==> config.mk <==
export PLATFORM = ihp-sg13g2
export DESIGN_NAME = qspi_arb
export DESIGN_NICKNAME = d
export VERILOG_FILES = /design/src/rtl/qspi_arb.sv
export SDC_FILE = /design/constraint.sdc
export NUM_CORES = 1
export LEC_CHECK = 0
export ABC_AREA = 0
export BUFFER_PORTS_ARGS = -buffer_cell sg13g2_buf_2
export CAP_MARGIN = 20
export CORE_ASPECT_RATIO = 2
export CORE_MARGIN = 24
export CORE_UTILIZATION = 35
export DETAILED_ROUTE_END_ITERATION = 6
export PLACE_DENSITY = 0.67
export REMOVE_ABC_BUFFERS = 1
export SETUP_SLACK_MARGIN = 0.02
export SLEW_MARGIN = 25
export SYNTH_ARGS = -nofsm -noshare
export SYNTH_HDL_FRONTEND = slang
export SYNTH_SLANG_ARGS = --single-unit
==> constraint.sdc <==
create_clock -name clk -period 3.3 [get_ports clk]
set_input_delay 0.66 -clock clk [delete_from_list [all_inputs] [get_ports clk]]
set_output_delay 0.66 -clock clk [all_outputs]
set_load 0.05 [all_outputs]
==> src/rtl/qspi_arb.sv <==
// qspi_arb: registered arbiter for the single QSPI line-transfer engine.
// Grants the engine to icache fills or dcache pushes/pulls; each transfer
// stays locked to its owner until qspi pulses q_done.
//
// Ports:
//   clk, reset               clock, synchronous active-high reset
//   i_req/i_tag/i_rom        icache line-pull request, tag, ROM select
//   d_push_req/d_pull_req    dcache write-back / line-pull requests
//   d_tag/d_rom              dcache tag (victim or miss), ROM select
//   q_req/q_i_d/q_write      request, owner, direction toward qspi
//   q_mem/q_paddr            ROM select and line tag of the transfer
//   q_done                   qspi: last nibble of current transfer moved
//   i_grant/d_grant          current engine owner (strobe steering)
//   i_done/d_done            one-cycle completion pulses
//   busy                     a transfer is in progress
module qspi_arb #(
    parameter int PA          = 22,
    parameter int LINE_LENGTH = 4,
    parameter int STARVE      = 4,
    localparam int TW         = PA - $clog2(LINE_LENGTH)
) (
    input  logic          clk,
    input  logic          reset,
    input  logic          i_req,
    input  logic [TW-1:0] i_tag,
    input  logic          i_rom,
    input  logic          d_push_req,
    input  logic          d_pull_req,
    input  logic [TW-1:0] d_tag,
    input  logic          d_rom,
    output logic          q_req,
    output logic          q_i_d,
    output logic          q_write,
    output logic          q_mem,
    output logic [TW-1:0] q_paddr,
    input  logic          q_done,
    output logic          i_grant,
    output logic          d_grant,
    output logic          i_done,
    output logic          d_done,
    output logic          busy
);

    typedef enum logic [1:0] {IDLE, I_FILL, D_PUSH, D_PULL} state_t;

    localparam logic [3:0] STARVE_C = 4'(STARVE);

    state_t     state, state_nxt;
    logic       load;   // latch transfer attributes for the state being entered
    logic [3:0] cnt;    // consecutive dcache grants while i_req waits

    always_ff @(posedge clk) begin
        if (reset) state <= IDLE;
        else       state <= state_nxt;
    end

    always_comb begin
        state_nxt = state;
        load      = 1'b0;
        case (state)
            IDLE: begin
                if (i_req && cnt == STARVE_C) state_nxt = I_FILL;
                else if (d_push_req)          state_nxt = D_PUSH;
                else if (d_pull_req)          state_nxt = D_PULL;
                else if (i_req)               state_nxt = I_FILL;
                load = (state_nxt != IDLE);
            end
            I_FILL: if (q_done) state_nxt = IDLE;
            D_PUSH: begin
                // Write-back followed by the miss fill chains without an IDLE
                // bubble; both halves count as a single dcache grant.
                if (q_done) begin
                    if (d_pull_req) begin
                        state_nxt = D_PULL;
                        load      = 1'b1;
                    end else begin
                        state_nxt = IDLE;
                    end
                end
            end
            D_PULL: if (q_done) state_nxt = IDLE;
            default: state_nxt = IDLE;
        endcase
    end

    assign busy    = (state != IDLE);
    assign q_req   = busy;
    assign i_grant = (state == I_FILL);
    assign d_grant = (state == D_PUSH) || (state == D_PULL);
    assign i_done  = q_done && i_grant;
    assign d_done  = q_done && d_grant;

    // Attributes are frozen for the whole transfer; requester inputs may move.
    always_ff @(posedge clk) begin
        if (reset) begin
            q_paddr <= '0;
            q_i_d   <= 1'b0;
            q_write <= 1'b0;
            q_mem   <= 1'b0;
        end else if (load) begin
            q_paddr <= (state_nxt == I_FILL) ? i_tag : d_tag;
            q_i_d   <= (state_nxt == I_FILL);
            q_write <= (state_nxt == D_PUSH);
            q_mem   <= (state_nxt == I_FILL) ? i_rom :
                       (state_nxt == D_PULL) ? d_rom : 1'b0;
        end else if (state_nxt == IDLE) begin
            q_paddr <= '0;
            q_i_d   <= 1'b0;
            q_write <= 1'b0;
            q_mem   <= 1'b0;
        end
    end

    always_ff @(posedge clk) begin
        if (reset) begin
            cnt <= '0;
        end else if (state == IDLE) begin
            if (!i_req || state_nxt == I_FILL)
                cnt <= '0;
            else if (state_nxt != IDLE && cnt != STARVE_C)
                cnt <= cnt + 4'd1;
        end
    end

endmodule

==> impl_summary.md, run 1 <==
Run status
The flow ran to the end, and the final reports show no timing, DRC or antenna violations.

Floorplan
The boundary pin count is 77. The area of the core region is 8083 um2. The tap cell instance count is 0.

The number of core rows is 33. The width of the die is 112.9 um. The height of the chip is 177.9 um. The initial core utilization is 36.52%. The die covers 20,090 um2.

Worst setup path
Grouping stages by cell kind, the critical path spends the most delay in buffers and inverters. The worst setup path is of the in2reg kind. Data on the critical path arrives at its endpoint at 1920 ps.

The cell that appears most often on the critical path is buf_1. The worst setup path is captured at a flop. The number of buffer and inverter stages on the critical path is 5. The largest stage delay on the critical path is 310 ps. The signal on the critical path passes through buf_2, buf_1, nor4_2, buf_1, buf_1, buf_1, nand3_1, nand3_1. The worst setup path is launched from an input port. The master of the slowest instance on the critical path is nor4_2.

At the worst endpoint, the required time is 3400 ps. The maximum fanout encountered on the critical timing path is 8.

Power and ir drop
The maximum VDD drop is 2.884 mV. For this design the static power due to leakage is 277.0 nW. In this run, the clock network consumes 20.7% of the power. The switching part of the total power is 25.40%. Of the total power, combinational logic draws 21.3%. The power dissipated by switching net loads is 0.2333 mW. The total power of the final layout is 0.9183 mW.

In this run the power density over the cells is 238.4 nW/um2. Internal power comes to 0.6848 mW. Sequential cells account for 58.0% of the total power.

Timing
The transition time at the pin with the least slew margin is 440.9 ps. Setup repair after global routing left no endpoint under its margin. The total negative setup slack is 0 ps. The setup slack after layout is 1482 ps. Static timing analysis puts the maximum clock frequency at 550.1 MHz.

For the final database, setup skew stands at 4.266 ps. Of the available clock period, the critical path in the final layout requires 55.09%. The final count of negative-setup-slack endpoints is 0. The max-fanout violation count is 0. The worst-case headroom to the max-slew limit is 82.41%. The count of endpoints failing hold in the final timing report is 0. Counting I/O delays and the setup requirement, the final critical path takes 1818 ps. The final number of max-transition violations is 0.

Clock tree
The longest clock path from root to sink contains 2 buffers. The CTS H-tree depth is 3. The root buffer selected by CTS is buf_4. The clock drives 29 sinks. At the later pin of the worst-skew pair, clock insertion delay measures 220 ps. The number of buffers created by CTS is 9.

Buffers inserted to repair hold after CTS numbered 0. Once the clock tree was built, the resizer swapped 0 gates to a different size. TritonCTS built the clock tree. In this run the post-CTS setup repair buffer count came out at 0. After clock tree synthesis, the clock-pin slew on the worst setup and hold paths is 40 ps.

Place
After detailed placement, the total cell area comes to 3705 um2. Routability-driven placement finished with a final weighted congestion of 0.5472. The pre-CTS setup slack is 1236 ps. The placed wire-length estimate after detailed placement is 6.196 mm. The count of input and output buffers is 76.

Drt
The number of vias after detailed routing is 1,565. The wire length on Metal2 is 4.399 mm. Once detail routing completed, the nets flagged for antenna violations numbered 0. The detailed-route wire length is 7.363 mm. The total length of routed Metal4 wires is 136 um. After detailed routing, the number of remaining DRC violations is 0.

For this block, the initial DRC count from the detailed router was 118. After detailed routing, the average wire length per cell comes to 24.30 um. The routed length on Metal3 is 2.826 mm. After detailed routing, the number of vias per cell comes to 5.165. For this run, the detailed router's first-pass iteration total came to 4.

Cells and area
The number of antenna diodes is 0. The library cells used most frequently in the layout, excluding fill and tap cells, are buf_2 (76), nand3_1 (64), dfrbpq_1 (29), tiehi (29), nand2_1 (24). Cells fill 47.65% of the core in the end. The library cell used most frequently in the layout, excluding fill and tap cells, is buf_2. After the last flow step, the layout net total stands at 350.

The area growth from synthesis to final layout is 30.49%. The share of post-route cells with drive strength above 1 is 29.37%. After routing the design area is 3852 um2.

Synthesis
Counting distinct cell types in the post-synthesis netlist gives 27. After synthesis the cells add up to 2952 um2. For this run, the number of Yosys warnings is 1. After synthesis, the cell types taking the most area are dfrbpq_1 (48%), nand3_1 (20%), nand2_1 (5.9%), buf_8 (5.6%), a21oi_1 (3.7%). The sequential-to-total area share from yosys stat is 48.13%. The fraction of synthesized cell area taken by the top area cell type is 48.13%.

The cell type contributing the most total cell area after synthesis is dfrbpq_1. The number of storage elements in the synthesis netlist is 29. The gate count of the mapped netlist is 187. Dividing the synthesized area by the synthesized cell count gives 15.79 um2.

GRT
The number of global-route vias before repair is 1,592. The initial antenna violation count is 0. The total global routing track utilization is 5.250%.

The largest net degree at the start of global routing is 9. For this run the aggregate overflow at the end of global routing stands at 0. The first-pass GRT wire length is 10.77 mm.

Job
The number of max-capacitance violations reported is 0.

Worst hold path
The kind of path behind the tightest hold check is reg2reg.
## worst min-delay path: stages, from the launching register on
cell and delay (ps):
dfrbpq_1 180, nand2_1 40, o21ai_1 40
## synth_stat cells
| master | number |
|---|---|
| xor2_1 | 1 |
| buf_1 | 4 |
| tiehi | 1 |
| nand3_1 | 64 |
| inv_4 | 1 |
| nand2b_1 | 2 |
| buf_4 | 3 |
| dfrbpq_1 | 29 |
| xnor2_1 | 1 |
| buf_2 | 2 |
| a21oi_1 | 12 |
| or4_1 | 1 |
| a21o_1 | 2 |
| o21ai_1 | 5 |
| a221oi_1 | 2 |
| nor4_2 | 1 |
| nor2_1 | 3 |
| nor3_1 | 8 |
| nand4_1 | 1 |
| mux2_1 | 1 |
| nor2b_1 | 1 |
| nand2_1 | 24 |
| inv_1 | 8 |
| nor2_2 | 1 |
| buf_8 | 7 |
| nand2b_2 | 1 |
| or2_1 | 1 |
## cells by family after synthesis
kind of cell	Yosys count	share of synthesized area, %
xor gates and xnor gates	2	0.9834
DFF	29	48.13
buffers and inverters	25	10.51
other	1	0.2459
muxes	1	0.6146
and+or+nand+nor	108	32.45
AOI/OAI and AO/OA	21	7.068
## area by class of cell
type | instances | area (um2)
fill | 522 | 4231
sequential | 29 | 1421
multi-input combinational | 132 | 1214
timing repair buffer | 92 | 805.6
tie | 29 | 210.5
clock buffer | 9 | 130.6
inverter | 9 | 54.43
clock inverter | 3 | 16.33
## flip-flops by register name (all words and copies together) (netlist names)
register and flops:
state 2, q_paddr 20, q_i_d 1, q_mem 1, q_write 1, cnt 4
## power by group through the flow
stage | sequential, mW | clock (mW) | combinational (mW)
2_1_floorplan | 0.589 | 0 | 0.0681
3_3_place_gp | 0.538 | 0 | 0.196
3_5_place_dp | 0.538 | 0 | 0.198
4_1_cts | 0.533 | 0.198 | 0.198
5_1_grt | 0.535 | 0.217 | 0.212
6_report | 0.533 | 0.190 | 0.196
## layer usage
layer   up-vias  global-route usage (%)  share of wire, %
Metal1      872                       -                 -
Metal5        -                       0                 0
Metal3       29                   7.152                38
Metal4        0                       0               1.8
Metal2      664                   14.70                60
## final timing paths
kind	cells after the start	end	slack, ps	start
worst min-delay path	2	q_mem$_SDFFE_PP0P_	290	q_mem$_SDFFE_PP0P_
worst max-delay path	8	q_paddr[4]$_SDFFE_PP0P_	1480	reset
worst min register to register	2	q_mem$_SDFFE_PP0P_	290	q_mem$_SDFFE_PP0P_
worst max register to register	8	q_paddr[4]$_SDFFE_PP0P_	1800	state[1]$_SDFF_PP0_
## through the flow
| stage | hold slack, ps | cells |
|---|---|---|
| final | 286.1 | 303 |
| after detailed placement | 281.6 | 291 |
| after global routing | 318.6 | 303 |
| after CTS | 292.8 | 303 |
| after floorplan | 288.7 | 199 |
| after global placement | 275.6 | 291 |
Power figures use the tool's default switching activity.
==> inputs of run 2 (changes only) <==
Settings changed: PLACE_DENSITY 0.67 to 0.69.
Clock period 3.3 ns to 1.6 ns, I/O delays scaled along.
==> impl_summary.md, run 2 (synthesis results as in run 1) <==
Timing
Dividing the final minimum period by the clock period gives 80.07%. The final number of max-transition violations is 0. At the pin with the least slew margin, the transition time is 294.1 ps. The clock skew is 3.922 ps. The minimum period implied by the final worst setup slack is 1281 ps.

The final count of negative-setup-slack endpoints is 0. Adding up every negative setup slack in the final design gives 0 ps. The worst hold margin is 292.5 ps. The max-fanout violation count was 0. The fmax is 780.6 MHz. The count of endpoints failing hold in the final timing report was 0.

The worst-case headroom to the max-slew limit is 88.27%. Setup repair after global routing left no endpoint under its margin.

Drt
After detailed routing, the average wire length per cell comes to 24.45 um. The routed design has 7.603 mm of wire. In the routed design, unresolved DRC markers number 0. Across all layers, the routed design uses 1,627 vias. Before antenna repair, the detailed router went through 4 iterations. The violation count after the first detailed-routing iteration is 103. After detailed routing, the wire length on Metal2 is 4.656 mm. The routed length on Metal3 is 2.704 mm. The total length of routed Metal4 wires is 242 um.

The count of antenna-violating nets left after detailed routing is 0. After detailed routing, no signal wire sits above Metal4. The average via count per standard cell is 5.232.

Place
The number of placed instances, taps included, is 299. Once detailed placement completed, the half-perimeter wirelength came to 6.446 mm. The global placer's final weighted congestion is 0.5523. The count of input and output buffers is 76. The post-detailed-placement cell area is 3765 um2.

Worst setup path
The worst setup path is captured at a flop. The critical path is of the reg2reg type. The reg-to-reg startpoint is state[0]$_SDFF_PP0_. Traced cell by cell, the critical path runs through buf_1, inv_1, o21ai_1, a21o_1, buf_1, nand4_1, a21oi_1. The cell type with the highest occurrence count on the critical path is buf_1.

The master of the slowest instance on the critical path is dfrbpq_1. STA classifies the critical path startpoint as a flop. The worst register-to-register path has a setup slack of 320 ps. On the worst path, the slowest cell contributes a delay of 250 ps. Measured in cells, the most critical reg-to-reg path has a length of 7. The data arrival at the endpoint of the critical path is 1370 ps. The endpoint identified for the worst register-to-register timing path is cnt[0]$_SDFFE_PP0P_. STA puts the critical path data required time at 1690 ps. Along the worst path, the maximum fanout reaches 7.

Cells and area
The core utilization of the finished layout is 48.40%. The commonest non-fill, non-tap cell in the layout is buf_2. The flip-flop count of the largest register after layout is 20. The final cell count without fillers is 311. The area growth from synthesis to final layout is 32.51%. In the final layout, the registers with the most flip-flops are q_paddr x20, cnt x4, state x2. In the final layout, the share of cells above drive strength 1 is 28.94%.

The library cells used most frequently in the layout, excluding fill and tap cells, are buf_2 (77), nand3_1 (64), dfrbpq_1 (29), tiehi (29), nand2_1 (24). The total non-filler cell area in the finished layout is 3912 um2. The number of antenna diodes is 0. After the last flow step, the layout net total stands at 358.

The register with the most flip-flops in the final layout is q_paddr.

GRT
The initial antenna violation count was 0. Entering global routing, the biggest net connects 9 pins. The first global-routing pass estimated 11.15 mm of wire. The global-route congestion overflow total is 0.

Global routing consumed, over all layers together, 5.468% of the routing resources. The number of global-route vias before repair came to 1,596.

Floorplan
The number of core rows is 33. The die is 177.9 um tall. 77 I/O pins were placed. For this floorplan the total number of well-tap instances is 0.

The floorplan step defined a die boundary enclosing 20,090 um2. Once the floorplan was initialized, standard cells occupied 36.52% of the core. The width of the die is 112.9 um.

The region available for standard cell placement spans 8083 um2.

Clock tree
The count of hold-fix buffers inserted at cts is 0. After clock tree synthesis, the clock-pin slew on the worst setup and hold paths is 40 ps. CTS saw 29 sinks. TritonCTS built the clock tree. In this run the number of H-tree levels came out at 3. The number of buffers inserted to repair setup after CTS is 0. Clock tree synthesis inserted a total of 9 buffers.

The post-cts sizing count is 0. The worst-case clock buffer depth is 2. For the worst-skew pair, the clock arrives at the later sink with an insertion delay of 220 ps. The root buffer selected by CTS is buf_4.

Power and ir drop
The maximum VDD drop is 3.523 mV. The power density of the placed cells is 487.3 nW/um2. The analysis attributes to cell leakage a power of 273.3 nW.

Job
Max-cap violations in this run came to 0.

Worst hold path
The worst hold path passes through 2 cells. The terminating pin of the worst hold path is state[0]$_SDFF_PP0_. The tightest min-delay check is of the in2reg type. The startpoint of the most critical hold path is q_done.

Run status
The run finished with clean final reports.
## run 2: cell count changes in the layout (fill, tap and decap cells not counted), sizes merged
| cell | change |
|---|---|
| buf | +8 |
## run 2: layout make-up
type / instances / area (um2)
Tie cell: 29 / 210.5
Timing Repair Buffer: 100 / 865.5
Clock inverter: 3 / 16.33
Multi-Input combinational cell: 132 / 1214
Sequential cell: 29 / 1421
Clock buffer: 9 / 130.6
Fill cell: 526 / 4171
Inverter: 9 / 54.43
## run 2: worst max-delay path by stage
stage | startpoint | end | slack [ps] | cells after the start
after floorplan | state[1]$_SDFF_PP0_ | q_paddr[0]$_SDFFE_PP0P_ | -80 | 5
after global placement | i_req | q_paddr[6]$_SDFFE_PP0P_ | 260 | 8
after detailed placement | i_req | q_paddr[9]$_SDFFE_PP0P_ | 200 | 8
after CTS | state[0]$_SDFF_PP0_ | cnt[0]$_SDFFE_PP0P_ | 320 | 7
after global routing | state[0]$_SDFF_PP0_ | cnt[3]$_SDFFE_PP0P_ | 170 | 7
final | state[0]$_SDFF_PP0_ | cnt[0]$_SDFFE_PP0P_ | 320 | 7
## run 2: report_power, final
group | internal [mW] | switching, mW
registers | 1.07 | 0.0260
clock network | 0.211 | 0.181
logic | 0.135 | 0.280
## run 2: stage by stage
stage	power [mW]	setup slack (ps)
2_1_floorplan	1.355	-82.50
3_3_place_gp	1.525	259.7
3_5_place_dp	1.530	196.5
4_1_cts	1.924	318.0
5_1_grt	1.996	170.2
6_report	1.906	318.9
## run 2: layer usage
layer   vias up  track usage [%]
Metal2      697            16.41
Metal1      891                -
Metal5        -                0
Metal3       39            6.603
Metal4        0                0
## run 2: critical path, delay by kind of cell, from the launching register on
family | cells | cell delay [ps]
buffers and inverters | 3 | 390
DFF | 1 | 250
AOI/OAI and AO/OA | 3 | 360
and+or+nand+nor | 1 | 150
==> inputs of run 3 (changes only) <==
Settings changed: PLACE_DENSITY 0.69 to 0.67.
Clock period 1.6 ns to 1.2 ns, I/O delays scaled along.
==> impl_summary.md, run 3 (synthesis results as in run 1) <==
Run status
The flow ran to the end, and the final reports show no timing, DRC or antenna violations.

Clock tree
The worst-case clock buffer depth is 2. CTS placed an instance of buf_4 at the clock tree root. The clock tree from TritonCTS is done. The clock latency at the later pin of the worst-skew pair is 220 ps. The clock-pin slew reported for the worst setup and hold paths after clock tree synthesis is 40 ps.

The TritonCTS sink count is 29. The H-tree generated during clock tree synthesis spans 3 levels. Counting the buffers created by CTS gives 9.

Power and ir drop
The maximum VDD drop is 5.270 mV. The leakage dissipation is 264.7 nW. The power dissipated by switching net loads is 0.6651 mW. The power density of the placed cells is 639.6 nW/um2. The share of power burned in the clock network is 20.5%. Of the total power, the share spent switching nets is 25.58%. Of the total power, registers draw 56.5%. The share of total power dissipated in combinational logic is 23.0%. The internal power of the cells is 1.934 mW.

Timing
The max-fanout violation count is 0. Setup repair after global routing could not meet its margin everywhere. Setup violations remaining at the end of the flow were counted as 0. Clock skew on the completed layout was measured at 5.252 ps. The minimum period implied by the final worst setup slack is 1101 ps. On the final layout, the worst hold slack is 208.8 ps. The final critical path takes up 91.74% of the cycle.

The worst-case headroom to the max-slew limit is 93.01%. The count of endpoints failing hold in the final timing report is 0. Timing would allow up to 908.4 MHz.

The transition time at the pin with the least slew margin is 175.2 ps. The final number of max-transition violations was 0.

Worst setup path
By startpoint and endpoint, the worst setup path is classified as reg2reg. Among all stages on the critical path, the largest delay is contributed by dfrbpq_1. The maximum fanout encountered on the critical timing path is 8.

At the worst endpoint, the arrival time is 1200 ps. The kind of launch point of the worst setup path is a flop. The largest stage delay on the critical path is 200 ps. Traced cell by cell, the critical path runs through nand2b_2, or4_1, a21o_1, buf_2, a21oi_1, nor3_1. The endpoint required time on the critical path is 1300 ps. The critical path endpoint category is a flop. The setup slack of the worst register-to-register path is 100 ps.

Cells and area
In the layout the commonest cells are buf_2 (81), nand3_1 (64), tiehi (29), dfrbpq_1 (27), nand2_1 (24). 0 antenna diodes ended up in the layout. Cells fill 50.28% of the core in the end. Relative to the synthesized area, the layout overhead comes to 37.68%.

The largest registers in the layout are q_paddr x20, cnt x4, state x2. Leaving out fill and tap cells, the most frequent cell in the layout is buf_2. The final net count is 365.

The flip-flop count of the largest register after layout is 20. More flip-flops sit in one register than any other, and that register is q_paddr. The total non-filler cell area in the finished layout is 4064 um2. Of the cells placed in the final design, the portion with a size suffix greater than 1 is 32.39%.

Drt
The total length of routed Metal4 wires is 173 um. The count of nets left with antenna violations once routing finished came out at 0. The average via count per standard cell is 5.170. The wire length on Metal2 is 4.536 mm. After detailed routing, the number of remaining DRC violations is 0.

After detailed routing, the average wire length per cell comes to 23.85 um. The routed length on Metal3 is 2.874 mm. The violation count after the first detailed-routing iteration is 121. The uppermost signal routing layer after detailed routing is Metal4. Summed over all layers, the routed wires come to 7.585 mm.

The number of vias after detailed routing is 1,644. The first-pass iteration count of the detailed router is 4.

Floorplan
From left edge to right edge, the die measures 112.9 um. The boundary pin count is 77. In this run the vertical extent of the chip is 177.9 um.

The floorplan has 33 rows. The floorplan step defined a die boundary enclosing 20,090 um2. The flow inserted 0 tap cells. The area of the core region is 8083 um2. Once the floorplan was initialized, standard cells occupied 36.52% of the core.

Place
At the end of routability-driven placement, the weighted congestion stood at 0.5346. Port buffering added 76 buffers. The placed wire-length estimate after detailed placement is 6.336 mm. Summing all placed instances gives a cell area of 3866 um2.

GRT
The first global-routing pass estimated 11.35 mm of wire. The number of global-route vias before repair is 1,681. The global-route congestion overflow total is 0.

The total global routing track utilization is 5.473%. The initial antenna violation count is 0. Entering global routing, the biggest net connects 9 pins.

Job
Across the run, the number of max-cap violations was 0.

Worst hold path
The kind of path behind the tightest hold check is in2reg.
run 3: cell count changes in the layout (fill, tap and decap cells not counted):
cell / before / now
buf_1: 23 / 20
dfrbpq_2: 0 / 2
inv_1: 11 / 10
inv_2: 0 / 1
buf_8: 0 / 5
buf_4: 9 / 10
buf_2: 77 / 81
dfrbpq_1: 29 / 27
run 3: final cells by class:
cell class | count | area, um2
timing repair buffer | 107 | 1012
inverter | 9 | 56.25
sequential | 29 | 1424
clock inverter | 3 | 16.33
tie | 29 | 210.5
multi-input combinational | 132 | 1214
fill | 519 | 4019
clock buffer | 9 | 130.6
run 3: worst max-delay path: cells and delay by family (launching register included):
family	cells	cell delay [ps]
compound gates	2	270
buf+inv	1	130
flops	1	200
simple gates	3	380
run 3: final timing paths:
kind                                 start                        to  depth (start not counted)
setup reg to reg       cnt[0]$_SDFFE_PP0P_       cnt[2]$_SDFFE_PP0P_                          6
hold reg to reg   q_paddr[18]$_SDFFE_PP0P_  q_paddr[18]$_SDFFE_PP0P_                          2
setup / recovery       cnt[0]$_SDFFE_PP0P_       cnt[2]$_SDFFE_PP0P_                          6
hold / removal                    d_tag[1]   q_paddr[1]$_SDFFE_PP0P_                          3
run 3: per-stage QoR:
stage | total power, mW | std cells | TNS [ps] | worst slack [ps]
floorplan | 1.806 | 199 | -10250 | -482.5
global placement | 2.069 | 301 | 0 | 26.65
detailed placement | 2.074 | 301 | 0 | 9.401
CTS | 2.609 | 313 | 0 | 72.92
global route | 2.720 | 318 | 0 | 9.033
finish | 2.600 | 318 | 0 | 99.15
run 3: per-layer routing:
metal,track usage [%],vias up
Metal5,0,-
Metal4,0,0
Metal3,7.262,29
Metal2,15.58,708
Metal1,-,907
run 3: what timing repair did:
action                                  in CTS  in global routing
endpoints found under the setup margin       2                 19
setup buffers                                0                  5
hold buffers                                 0                  0
resized for setup                            2                  4
run 3: power by group through the flow:
stage	clock network, mW	logic [mW]	registers, mW
after CTS	0.547	0.593	1.47
after floorplan	0	0.187	1.62
after global routing	0.595	0.648	1.48
after detailed placement	0	0.591	1.48
final	0.532	0.598	1.47
after global placement	0	0.589	1.48
